--- src/rtl/uart_tx_ctrl.sv ---
// UART transmit controller: pulls bytes from a show-ahead TX FIFO and
// serializes them as start / data (LSB first) / stop frames on tx_out.
module uart_tx_ctrl #(
  parameter int CLKS_PER_BIT  = 10,
  parameter int NUM_DATA_BITS = 8,
  parameter int STOP_BITS     = 1
) (
  input  logic       clk,
  input  logic       reset,
  input  logic       tx_enable,
  input  logic       emptyTx,
  input  logic [7:0] tx_data,
  output logic       trans_deq,
  output logic       tx_out,
  output logic       tx_busy,
  output logic       tx_done,
  output logic [2:0] dbg_state
);

  localparam logic [2:0] S_IDLE  = 3'd0;
  localparam logic [2:0] S_LOAD  = 3'd1;
  localparam logic [2:0] S_START = 3'd2;
  localparam logic [2:0] S_DATA  = 3'd3;
  localparam logic [2:0] S_STOP  = 3'd4;

  localparam int TMR_W = $clog2(STOP_BITS * CLKS_PER_BIT);
  localparam int IDX_W = $clog2(NUM_DATA_BITS);

  localparam logic [TMR_W-1:0] BIT_LAST  = TMR_W'(CLKS_PER_BIT - 1);
  localparam logic [TMR_W-1:0] STOP_LAST = TMR_W'(STOP_BITS * CLKS_PER_BIT - 1);
  localparam logic [IDX_W-1:0] IDX_LAST  = IDX_W'(NUM_DATA_BITS - 1);

  logic [2:0]               state_q, state_d;
  logic [TMR_W-1:0]         timer_q, timer_d;
  logic [IDX_W-1:0]         idx_q, idx_d;
  logic [NUM_DATA_BITS-1:0] shift_q, shift_d;
  logic                     start_ok;

  // FIFO handshake: a frame may only begin when tx_enable=1 and emptyTx=0
  // (head byte valid). trans_deq is the single-cycle pop strobe, asserted
  // only in LOAD; the byte on tx_data during that cycle is the one sent.
  assign start_ok = tx_enable && !emptyTx;

  if (NUM_DATA_BITS < 8) begin : g_narrow
    logic unused_hi_bits;
    assign unused_hi_bits = ^tx_data[7:NUM_DATA_BITS];
  end

  always_comb begin
    state_d = state_q;
    timer_d = timer_q;
    idx_d   = idx_q;
    shift_d = shift_q;
    unique case (state_q)
      S_IDLE: begin
        if (start_ok) state_d = S_LOAD;
      end
      S_LOAD: begin
        shift_d = tx_data[NUM_DATA_BITS-1:0];
        timer_d = '0;
        idx_d   = '0;
        state_d = S_START;
      end
      S_START: begin
        if (timer_q == BIT_LAST) begin
          timer_d = '0;
          idx_d   = '0;
          state_d = S_DATA;
        end else begin
          timer_d = timer_q + 1'b1;
        end
      end
      S_DATA: begin
        if (timer_q == BIT_LAST) begin
          timer_d = '0;
          shift_d = shift_q >> 1;
          idx_d   = idx_q + 1'b1;
          if (idx_q == IDX_LAST) state_d = S_STOP;
        end else begin
          timer_d = timer_q + 1'b1;
        end
      end
      S_STOP: begin
        // Last stop cycle doubles as the frame boundary: chain straight
        // into the next LOAD when more data is waiting.
        if (timer_q == STOP_LAST) begin
          timer_d = '0;
          state_d = start_ok ? S_LOAD : S_IDLE;
        end else begin
          timer_d = timer_q + 1'b1;
        end
      end
      default: begin
        state_d = S_IDLE;
        timer_d = '0;
        idx_d   = '0;
      end
    endcase
  end

  always_ff @(posedge clk) begin
    if (reset) begin
      state_q <= S_IDLE;
      timer_q <= '0;
      idx_q   <= '0;
      shift_q <= '0;
    end else begin
      state_q <= state_d;
      timer_q <= timer_d;
      idx_q   <= idx_d;
      shift_q <= shift_d;
    end
  end

  always_comb begin
    tx_out = 1'b1;
    case (state_q)
      S_START: tx_out = 1'b0;
      S_DATA:  tx_out = shift_q[0];
      default: tx_out = 1'b1;
    endcase
  end

  assign trans_deq = (state_q == S_LOAD);
  assign tx_busy   = (state_q != S_IDLE);
  assign tx_done   = (state_q == S_STOP) && (timer_q == STOP_LAST);
  assign dbg_state = state_q;

endmodule

--- config.mk ---
export PLATFORM = asap7
export DESIGN_NAME = uart_tx_ctrl
export DESIGN_NICKNAME = d
export VERILOG_FILES = /design/src/rtl/uart_tx_ctrl.sv
export SDC_FILE = /design/constraint.sdc
export NUM_CORES = 1
export LEC_CHECK = 0
export BUFFER_PORTS_ARGS = -buffer_cell BUFx2_ASAP7_75t_R
export CORE_ASPECT_RATIO = 0.9
export CORE_UTILIZATION = 50
export CORNER = TC
export CTS_CLUSTER_DIAMETER = 8
export CTS_CLUSTER_SIZE = 14
export DETAILED_ROUTE_END_ITERATION = 8
export HOLD_SLACK_MARGIN = 15.0
export PLACE_DENSITY = 0.77
export SETUP_SLACK_MARGIN = 50.0
export SKIP_CTS_REPAIR_TIMING = 1
export SYNTH_ARGS = -nofsm -noshare
export SYNTH_HDL_FRONTEND = slang
export SYNTH_SLANG_ARGS = --single-unit
--- constraint.sdc ---
# times in ps, capacitances in fF
create_clock -name clk -period 250 [get_ports clk]
set_clock_uncertainty 20 [all_clocks]
set_input_delay 37.5 -clock clk [delete_from_list [all_inputs] [get_ports clk]]
set_output_delay 37.5 -clock clk [all_outputs]
set_load 1 [all_outputs]
After elaboration in Yosys (flattened, before gate mapping)
Cells that the tools add are included.
- logic and storage cells: 44
- bits in registers: 18
- input bits: 12
- output and inout bits: 7
- add/sub/neg operators: 2
- bitwise logic cells: 1
- reductions and logical operators: 11
- mux-type cells: 15
- eq/ne operators: 11
- operator list (operator ; number):
    3-bit two-way mux ; 7
    8-bit one-hot mux with 2 select lines ; 1
    3-bit one-hot mux with 5 select lines ; 1
    2-bit inequality test (second input constant) ; 5
    3-bit one-hot mux with 3 select lines ; 1
    8-bit two-way mux ; 1
    4-bit one-hot mux with 2 select lines ; 1
    3-bit by 2-bit == test with 1-bit output (second input constant) ; 2
    3-bit == test (second input constant) ; 2
    5-bit AND reduction ; 1
    4-bit by 1-bit adder with 4-bit output (second input constant) ; 1
    4-bit == test (second input constant) ; 1
    4-bit two-way mux ; 1
    3-bit by 1-bit adder with 3-bit output (second input constant) ; 1
    3-bit by 1-bit == test with 1-bit output (second input constant) ; 1
    3-bit zero test ; 1
    3-bit AND reduction ; 1
    3-bit nonzero test ; 1
    3-bit OR reduction ; 1
    1-bit logical AND ; 2
    1-bit one-hot mux with 2 select lines ; 1
    2-bit AND reduction ; 1
    2-bit nonzero test ; 1
    2-bit OR reduction ; 1
    3 further kinds ; 3

Longest topological paths before layout
Gate-level depths: netlist of the first run.
- depth after elaboration: 5
- mapped depth: 7
- depth with buffers taken out: 5

Least setup slack after synthesis of the first run
No wires, ideal clock.
- path type: register to register
- start point: register timer_q[0]
- end point: register shift_q[1]
- clock period less this slack: 254.7 ps
- stages on the path, launching flop included: 7
- data required time: 209.9 ps
- data arrival time: 214.6 ps
- buffers on the path: 1
- path slack: -4.7 ps
- library setup time: 20.1 ps
- path through: DFFHQNx1 > INVx1 > AND4x2 > OAI21x1 > BUFx6f > NAND2x1 > OA211x2
- longest elaborated chain between the ends: 3
- ends and longest elaborated chain (what ; RTL line ; source):
    start: declaration ; 34 ; logic [TMR_W-1:0] timer_q, timer_d;
    start signal: assignment ; 109 ; timer_q <= timer_d;
    4-bit == test ; 74 ; if (timer_q == BIT_LAST) begin
    2-bit inequality test (no source line) ; -- ;
    2-bit AND reduction (no source line) ; -- ;
    end signal: assignment ; 111 ; shift_q <= shift_d;
    end: declaration ; 36 ; logic [NUM_DATA_BITS-1:0] shift_q, shift_d;
No other way between the ends.
A chain may end at the register's enable or synchronous reset.

Worst setup path in the final report of the first run
- start point: register timer_q[1]
- end point: output port tx_done
- longest elaborated chain between the ends: 2
- ends and longest elaborated chain (what ; RTL line ; source):
    4-bit == test ; 126 ; assign tx_done = (state_q == S_STOP) && (timer_q == STOP_LAST);
    1-bit logical AND ; 126 ;
    end: declaration ; 16 ; output logic tx_done,
No other way between the ends.

==> results of run 1 <==
-- layout by cell type, fill, tap and decap left out, types with 2 or more instances in the layout --
master / synthesis / final
BUFx6f_ASAP7_75t_R: 3 / 11
OAI21x1_ASAP7_75t_R: 8 / 8
INVx2_ASAP7_75t_R: 5 / 3
NOR2x2_ASAP7_75t_R: 1 / 2
XNOR2x2_ASAP7_75t_R: 2 / 2
OR3x1_ASAP7_75t_R: 4 / 4
AND3x1_ASAP7_75t_R: 6 / 4
AND2x2_ASAP7_75t_R: 4 / 4
BUFx2_ASAP7_75t_R: 2 / 22
BUFx3_ASAP7_75t_R: 1 / 21
OA211x2_ASAP7_75t_R: 12 / 12
NAND2x2_ASAP7_75t_R: 2 / 5
AND4x2_ASAP7_75t_R: 2 / 2
NOR2x1_ASAP7_75t_R: 8 / 7
OA21x2_ASAP7_75t_R: 4 / 4
OR4x1_ASAP7_75t_R: 4 / 4
DFFHQNx1_ASAP7_75t_R: 18 / 18
NAND2x1_ASAP7_75t_R: 15 / 12
INVx1_ASAP7_75t_R: 8 / 7
AO21x1_ASAP7_75t_R: 5 / 5
-- metal layers --
metal | vias to the layer above | GRT usage (%) | share of wire (%)
M5 | 0 | 2.75 | 3.8
M6 | 0 | 0 | 0
M4 | 16 | 2.02 | 8.9
M3 | 80 | 12.4 | 47
M2 | 632 | 15.4 | 40
M1 | 506 | - | -
M7 | - | 0 | 0
-- cell type report --
class,instances,area (sq um)
timing repair buffer,51,4.83
fill,143,8.73
tap,38,1.11
multi-input combinational,82,8.76
clock buffer,3,0.219
sequential,18,5.25
inverter,13,0.744
-- through the flow --
stage | setup slack (ps) | setup TNS, ps | util, % | cells
floorplan | -4.16 | -14.5 | - | 121
global placement | 2.64 | 0 | 62.6 | 183
detailed placement | -0.565 | -0.565 | 62.6 | 183
global route | -32.6 | -154 | 70.5 | 205
CTS | -36.0 | -79.2 | 63.4 | 186
finish | -25.8 | -92.3 | 70.5 | 205
-- synthesized netlist by cell type, drive strengths merged (2+ instances only) --
library cell / instances
DFFHQN: 18
NAND2: 17
INV: 13
OA211: 12
NOR2: 9
BUF: 8
OAI21: 8
AND3: 6
AO21: 5
AND2: 4
OA21: 4
OR3: 4
OR4: 4
AND4: 2
XNOR2: 2
-- power by group through the flow --
stage                     clock network [W]  logic (W)  registers (W)
after global routing              0.0000404  0.0000413      0.0000918
after floorplan                           0  0.0000229      0.0000951
after global placement                    0  0.0000317      0.0000953
after detailed placement                  0  0.0000319      0.0000954
final                             0.0000381  0.0000397      0.0000917
after CTS                         0.0000383  0.0000320      0.0000916
-- critical path: cells and delay by family, from the launching register on --
family | cells | cell delay (ps)
DFF | 1 | 70
buffers and inverters | 3 | 52
and+or+nand+nor | 2 | 51
-- flip-flops by register name, indices dropped and copies added (netlist names) --
signal and flops:
timer_q 4, dbg_state 3, shift_q 8, idx_q 3
-- worst max-delay path by stage --
| stage | slack [ps] | from | to | cells after the start |
|---|---|---|---|---|
| 2_1_floorplan | -4 | timer_q[0] | shift_q[1] | 6 |
| 3_3_place_gp | 3 | timer_q[1] | idx_q[2] | 5 |
| 3_5_place_dp | -0.6 | timer_q[1] | idx_q[2] | 5 |
| 4_1_cts | -36 | timer_q[1] | tx_done | 5 |
| 5_1_grt | -33 | timer_q[1] | tx_done | 5 |
| 6_report | -26 | timer_q[1] | tx_done | 5 |
-- cell families after synthesis --
group | share of synthesized area, %
flip-flops | 34.2
buffers and inverters | 11.0
AND/OR/NAND/NOR | 29.5
XOR/XNOR | 2.09
AO/OA/AOI/OAI | 23.2
==> PnR_summary.wiki, run 1 <==
{| class="wikitable"
! Metric !! Value
|-
| Outcome || finished with violations
|-
| Violated checks || setup timing
|-
| Root cell of the clock tree || BUFx2_ASAP7_75t_R
|-
| Synth-to-layout area growth || 36.3%
|-
| Total GRT Usage || 6.64%
|-
| Logic depth of the worst register-to-register path || 6
|-
| Synthesized area per cell || 0.127 sq um
|-
| Clock Tree Buf Depth || 2
|-
| Routed WL || roughly 310 microns
|-
| Share of Yosys cell area claimed by the top area cell type || approximately 34%
|-
| Post-synthesis sequential element count || 18
|-
| Final Cell Area || 20.9 sq um
|-
| Worst hold path startpoint || tx_data[0]
|-
| Maximum number of pins on one net before global-route repair || 15
|-
| Post-detailed-placement half-perimeter wirelength || 216 microns
|-
| Transition time at the pin with the least slew margin || between 60 and 70 ps
|-
| Hold endpoint || shift_q[0]
|-
| M2 Routed Length || roughly 120 microns
|-
| Primary flip-flop cell chosen by synthesis mapping || DFFHQNx1_ASAP7_75t_R
|-
| Count of routing violations after the opening detailed-route iteration || 28
|-
| Syn nets || about 130
|-
| Effective utilization at floorplan || approximately half
|-
| Endpoint type of the worst setup path || output pin
|-
| NumNets Final || 181
|-
| Proportion of power drawn by flip-flops and latches || a little over half
|-
| Final worst-path setup slack || -25.8 ps
|-
| Tightest Hold Check Type || in2reg
|-
| Final-layout worst hold slack || ~20 ps
|-
| Port bufs || 18
|-
| Share of cells above drive strength 1 || 56.9%
|-
| Total number of vias || about 1200
|-
| Peak VDD IR || about 5.2 mV
|-
| Gate count after technology mapping || 121
|-
| Synth Cell Area || between 15 and 20 sq um
|-
| Clock slew at reported path FFs || 32 ps
|-
| FP Rows || 19
|-
| Max-capacitance violation count || 0
|-
| Detailed-route vias per instance || about 6
|-
| DRT antenna net count || 0
|-
| Share of flip-flops with an asynchronous set or reset after synthesis || 0%
|-
| Gpl congestion || 0.491
|-
| Combinational share of power || approximately a quarter
|-
| Wire length on M3 || around 150 microns
|-
| Maximum cell stage delay along the critical path || 70 ps
|-
| Maximum achievable frequency || between 3000 and 4000 MHz
|-
| Number of clock sinks || 18
|-
| Cell mode on critical path || BUFx3_ASAP7_75t_R
|-
| Number of pins with negative max-slew slack in the final report || 0
|-
| Reg2Reg Capture Point || dbg_state[1]
|-
| Proportion of synthesized chip area in sequential cells || 34.2%
|-
| Required arrival time at the worst endpoint || 193 ps
|-
| Sw frac || approximately a quarter
|-
| Crit-path slowest cell || DFFHQNx1_ASAP7_75t_R
|-
| First-pass GRT wire length || 471 microns
|-
| Psw || 0.0000452 W
|-
| Total Power || between 0.00015 and 0.0002 W
|-
| Chip Width || slightly below 8 microns
|-
| Overall die area || between 50 and 60 sq um
|-
| Final min period || ~280 ps
|-
| Chain of cells forming the critical path || INVx2, OR4x1, BUFx3, NOR2x1, BUFx3
|-
| P_leak || ~23 nW
|-
| Share of total power in the clock network || 22.5%
|-
| Placed cell areas || 18.6 sq um
|-
| Core ar. || ~30 sq um
|-
| GRT Residual Overflow || 0
|-
| Count of H-tree levels built during CTS || 1
|-
| Period utilization || 110%
|-
| TritonCTS Buffers || 3
|-
| Int Power || 0.000124 W
|-
| Kind of launch point of the worst setup path || flip-flop
|-
| M4 wire length || 28 microns
|-
| CTS tree || done
|-
| # IOs || 19
|-
| Cell types occupying the most area after synthesis || DFFHQNx1_ASAP7_75t_R (34%), OA211x2_ASAP7_75t_R (9.1%), NAND2x1_ASAP7_75t_R (8.6%)
|-
| Unique cell type count in the Yosys netlist || 27
|-
| Overall die height || a little over 7 microns
|-
| Worst hold path depth || 4
|-
| Slew margin rel. || approximately 80%
|-
| PD cells || approximately 8000 mW/mm^2
|-
| Data arrival time of the worst path || between 200 and 250 ps
|-
| Peak fanout along the critical path || 4
|-
| Post-synthesis cell type with the largest combined area || DFFHQNx1_ASAP7_75t_R
|-
| Number of global-route vias before repair || between 1000 and 1500
|-
| Count of warnings emitted by yosys || 1
|-
| Average routed wire per standard cell || between 1.5 and 2 microns
|-
| DRC viols || 0
|-
| Worst-case register-to-register setup slack || -9 ps
|-
| Pre-Repair DR Iteration Count || 2
|-
| Clock network latency to the later pin of the worst-skew pair || 45 ps
|-
| Kind of critical path || reg2out
|-
| Final hold violation count || 0
|-
| Setup repair after global routing missed its margin || true
|-
| Origin of the critical flop-to-flop path || timer_q[1]
|-
| Setup Viol. Count Final || 8
|-
| Final antenna diode count || 0
|}
(Power assumes the default switching activity.)
==> inputs of run 2 (changes only) <==
--- a/config.mk
+++ b/config.mk
@@ -7,13 +7,13 @@
 export LEC_CHECK = 0
 export BUFFER_PORTS_ARGS = -buffer_cell BUFx2_ASAP7_75t_R
 export CORE_ASPECT_RATIO = 0.9
-export CORE_UTILIZATION = 50
+export CORE_UTILIZATION = 56
 export CORNER = TC
 export CTS_CLUSTER_DIAMETER = 8
 export CTS_CLUSTER_SIZE = 14
 export DETAILED_ROUTE_END_ITERATION = 8
 export HOLD_SLACK_MARGIN = 15.0
-export PLACE_DENSITY = 0.77
+export PLACE_DENSITY = 0.9
 export SETUP_SLACK_MARGIN = 50.0
 export SKIP_CTS_REPAIR_TIMING = 1
 export SYNTH_ARGS = -nofsm -noshare
==> constraint.sdc (replaced) <==
# times in ps, capacitances in fF
create_clock -name clk -period 270 [get_ports clk]
set_clock_uncertainty 20 [all_clocks]
set_input_delay 40.5 -clock clk [delete_from_list [all_inputs] [get_ports clk]]
set_output_delay 40.5 -clock clk [all_outputs]
set_load 1 [all_outputs]
==> PnR_summary.wiki, run 2 (synthesis gave the netlist of run 1 again) <==
{| class="wikitable"
! Metric !! Value
|-
| Cell mode on critical path || BUFx3_ASAP7_75t_R
|-
| NumNets Final || 178 (-1.7%)
|-
| Chain of cells forming the critical path || BUFx3, NAND2x2, OR2x2, NOR2x1, BUFx3
|-
| Effective utilization at floorplan || 57.9% (+6.1 points)
|-
| Outcome || finished with violations
|-
| DRT antenna net count || 0 (unchanged)
|-
| Share of cells above drive strength 1 || 56.4% (-0.52 points)
|-
| Setup repair after global routing missed its margin || true
|-
| Crit-path slowest cell || DFFHQNx1_ASAP7_75t_R
|-
| Port bufs || 18 (unchanged)
|-
| Final-layout worst hold slack || 21.0 ps (+1.45 ps)
|-
| Register bank with the most flops || shift_q
|-
| Violated checks || setup timing
|-
| DRC viols || 0 (unchanged)
|-
| Setup TNS || -22.9 ps (+69.4 ps)
|-
| Period utilization || 104%
|-
| Slew margin rel. || 78.8% (about the same)
|-
| First-pass GRT wire length || 457 microns (-3.0%)
|-
| Pre-Repair DR Iteration Count || 3 (+1)
|-
| Count of H-tree levels built during CTS || 1 (unchanged)
|-
| Transition time at the pin with the least slew margin || 67.8 ps (-0.142 ps)
|-
| Final worst-path setup slack || -10.1 ps (+15.8 ps)
|-
| Root cell of the clock tree || BUFx2_ASAP7_75t_R
|-
| Peak VDD IR || 3.80 mV (-27%)
|-
| Average routed wire per standard cell || 1.77 microns (+16%)
|-
| Most common cell after layout, fill and taps aside || BUFx2_ASAP7_75t_R
|-
| Routed WL || 356 microns (+14%)
|-
| Gpl congestion || 0.488 (-0.59%)
|-
| Post-detailed-placement half-perimeter wirelength || 208 microns (-3.9%)
|-
| Clock slew at reported path FFs || 34 ps (+2 ps)
|-
| Kind of launch point of the worst setup path || flip-flop
|-
| Total Power || 0.000164 W (-3.2%)
|-
| Chip Width || 7.52 microns (-4.1%)
|-
| Kind of critical path || reg2out
|-
| Largest regs || shift_q: 8 flops, timer_q: 4 flops
|-
| Number of flip-flops under the largest register name || 8 (unchanged)
|-
| Tightest Hold Check Type || in2reg
|-
| Max-capacitance violation count || 0 (unchanged)
|-
| Data arrival time of the worst path || 220 ps (about the same)
|-
| # IOs || 19 (unchanged)
|-
| Setup Viol. Count Final || 4 (-4)
|-
| Clock Tree Buf Depth || 2 (unchanged)
|-
| TritonCTS Buffers || 3 (unchanged)
|-
| Overall die height || 6.96 microns (-4.0%)
|-
| Clock network latency to the later pin of the worst-skew pair || 46 ps (about the same)
|-
| Maximum number of pins on one net before global-route repair || 16 (+1)
|-
| Endpoint type of the worst setup path || output pin
|-
| Number of pins with negative max-slew slack in the final report || 0 (unchanged)
|-
| Placed cell areas || 17.4 sq um (-6.2%)
|-
| Required arrival time at the worst endpoint || 210 ps (+17 ps)
|-
| Overall die area || 52.3 sq um (-7.9%)
|-
| Number of global-route vias before repair || 1098 (-0.63%)
|-
| Total number of vias || 1309 (+6.1%)
|-
| Maximum achievable frequency || between 3000 and 4000 MHz
|-
| Filler cells || 114 (-20%)
|-
| Final Cell Area || 20.7 sq um (-1.1%)
|-
| Synth-to-layout area growth || 34.8%
|-
| Count of routing violations after the opening detailed-route iteration || 24 (-14%)
|-
| Final min period || around 280 ps
|-
| Detailed-route vias per instance || 6.51 (+8.2%)
|-
| Total GRT Usage || 6.52% (-0.11 points)
|-
| Leading cell types in the layout, fill and taps excluded || BUFx2_ASAP7_75t_R (22), BUFx3_ASAP7_75t_R (19), DFFHQNx1_ASAP7_75t_R (17)
|-
| Maximum cell stage delay along the critical path || 70 ps (about the same)
|-
| GRT Residual Overflow || 0 (unchanged)
|-
| Final antenna diode count || 0 (unchanged)
|-
| Number of clock sinks || 18 (unchanged)
|-
| CTS tree || done
|-
| Core ar. || 26.5 sq um (-11%)
|-
| Peak fanout along the critical path || 4 (unchanged)
|-
| PD cells || 7940 mW/mm^2 (-2.1%)
|-
| FP Rows || 18 (-1)
|-
| P_leak || 22.4 nW (-2.1%)
|-
| Final hold violation count || 0 (unchanged)
|}
==> run 2: cell types whose count changed in the layout (fill, tap and decap cells not counted), sizes merged <==
cell / change
BUF: -2
==> run 2: layout make-up <==
type | count | area [sq um] | share of cell area (%)
multi-input cells | 82 | 8.86 | 42.9
repair buffers | 48 | 4.51 | 21.8
inverters | 13 | 0.656 | 3.17
well taps | 36 | 1.05 | 5.08
clock buffers | 4 | 0.335 | 1.62
flip-flops and latches | 18 | 5.26 | 25.5
==> run 2: power by group <==
group	internal (W)	total, W	switching, W
sequential	0.0000823	0.0000848	0.00000250
combinational	0.0000196	0.0000354	0.0000158
clock	0.0000182	0.0000439	0.0000256
==> run 2: critical path: cells and delay by family (launching register included) <==
kind	cells	cell delay, ps
buffers and inverters	2	52
and+or+nand+nor	3	51
DFF	1	70
==> run 2: path summary, 6_finish.rpt <==
kind              cells after the start  slack, ps          to         start
setup / recovery                      5        -10     tx_done  dbg_state[1]
hold / removal                        4         21  shift_q[1]    tx_data[1]
setup reg to reg                      6         -2    idx_q[2]  dbg_state[0]
hold reg to reg                       2         55    idx_q[1]      idx_q[1]
==> run 2: per-layer routing <==
metal / GRT usage (%) / vias to the layer above / wire [microns]
M3: 13.8 / 96 / 180
M6: 0 / 0 / 0
M4: 1.71 / 18 / 33
M2: 13.6 / 694 / 130
M1: - / 501 / -
M5: 2.56 / 0 / 11
M7: 0 / - / 0
==> run 2: stage by stage <==
stage	utilization, %	cells	setup slack, ps
4_1_cts	66.9	179	-30.5
3_3_place_gp	65.7	175	19.8
3_5_place_dp	65.7	175	14.4
6_report	78.0	201	-10.1
5_1_grt	78.0	201	-17.2
2_1_floorplan	-	121	15.7
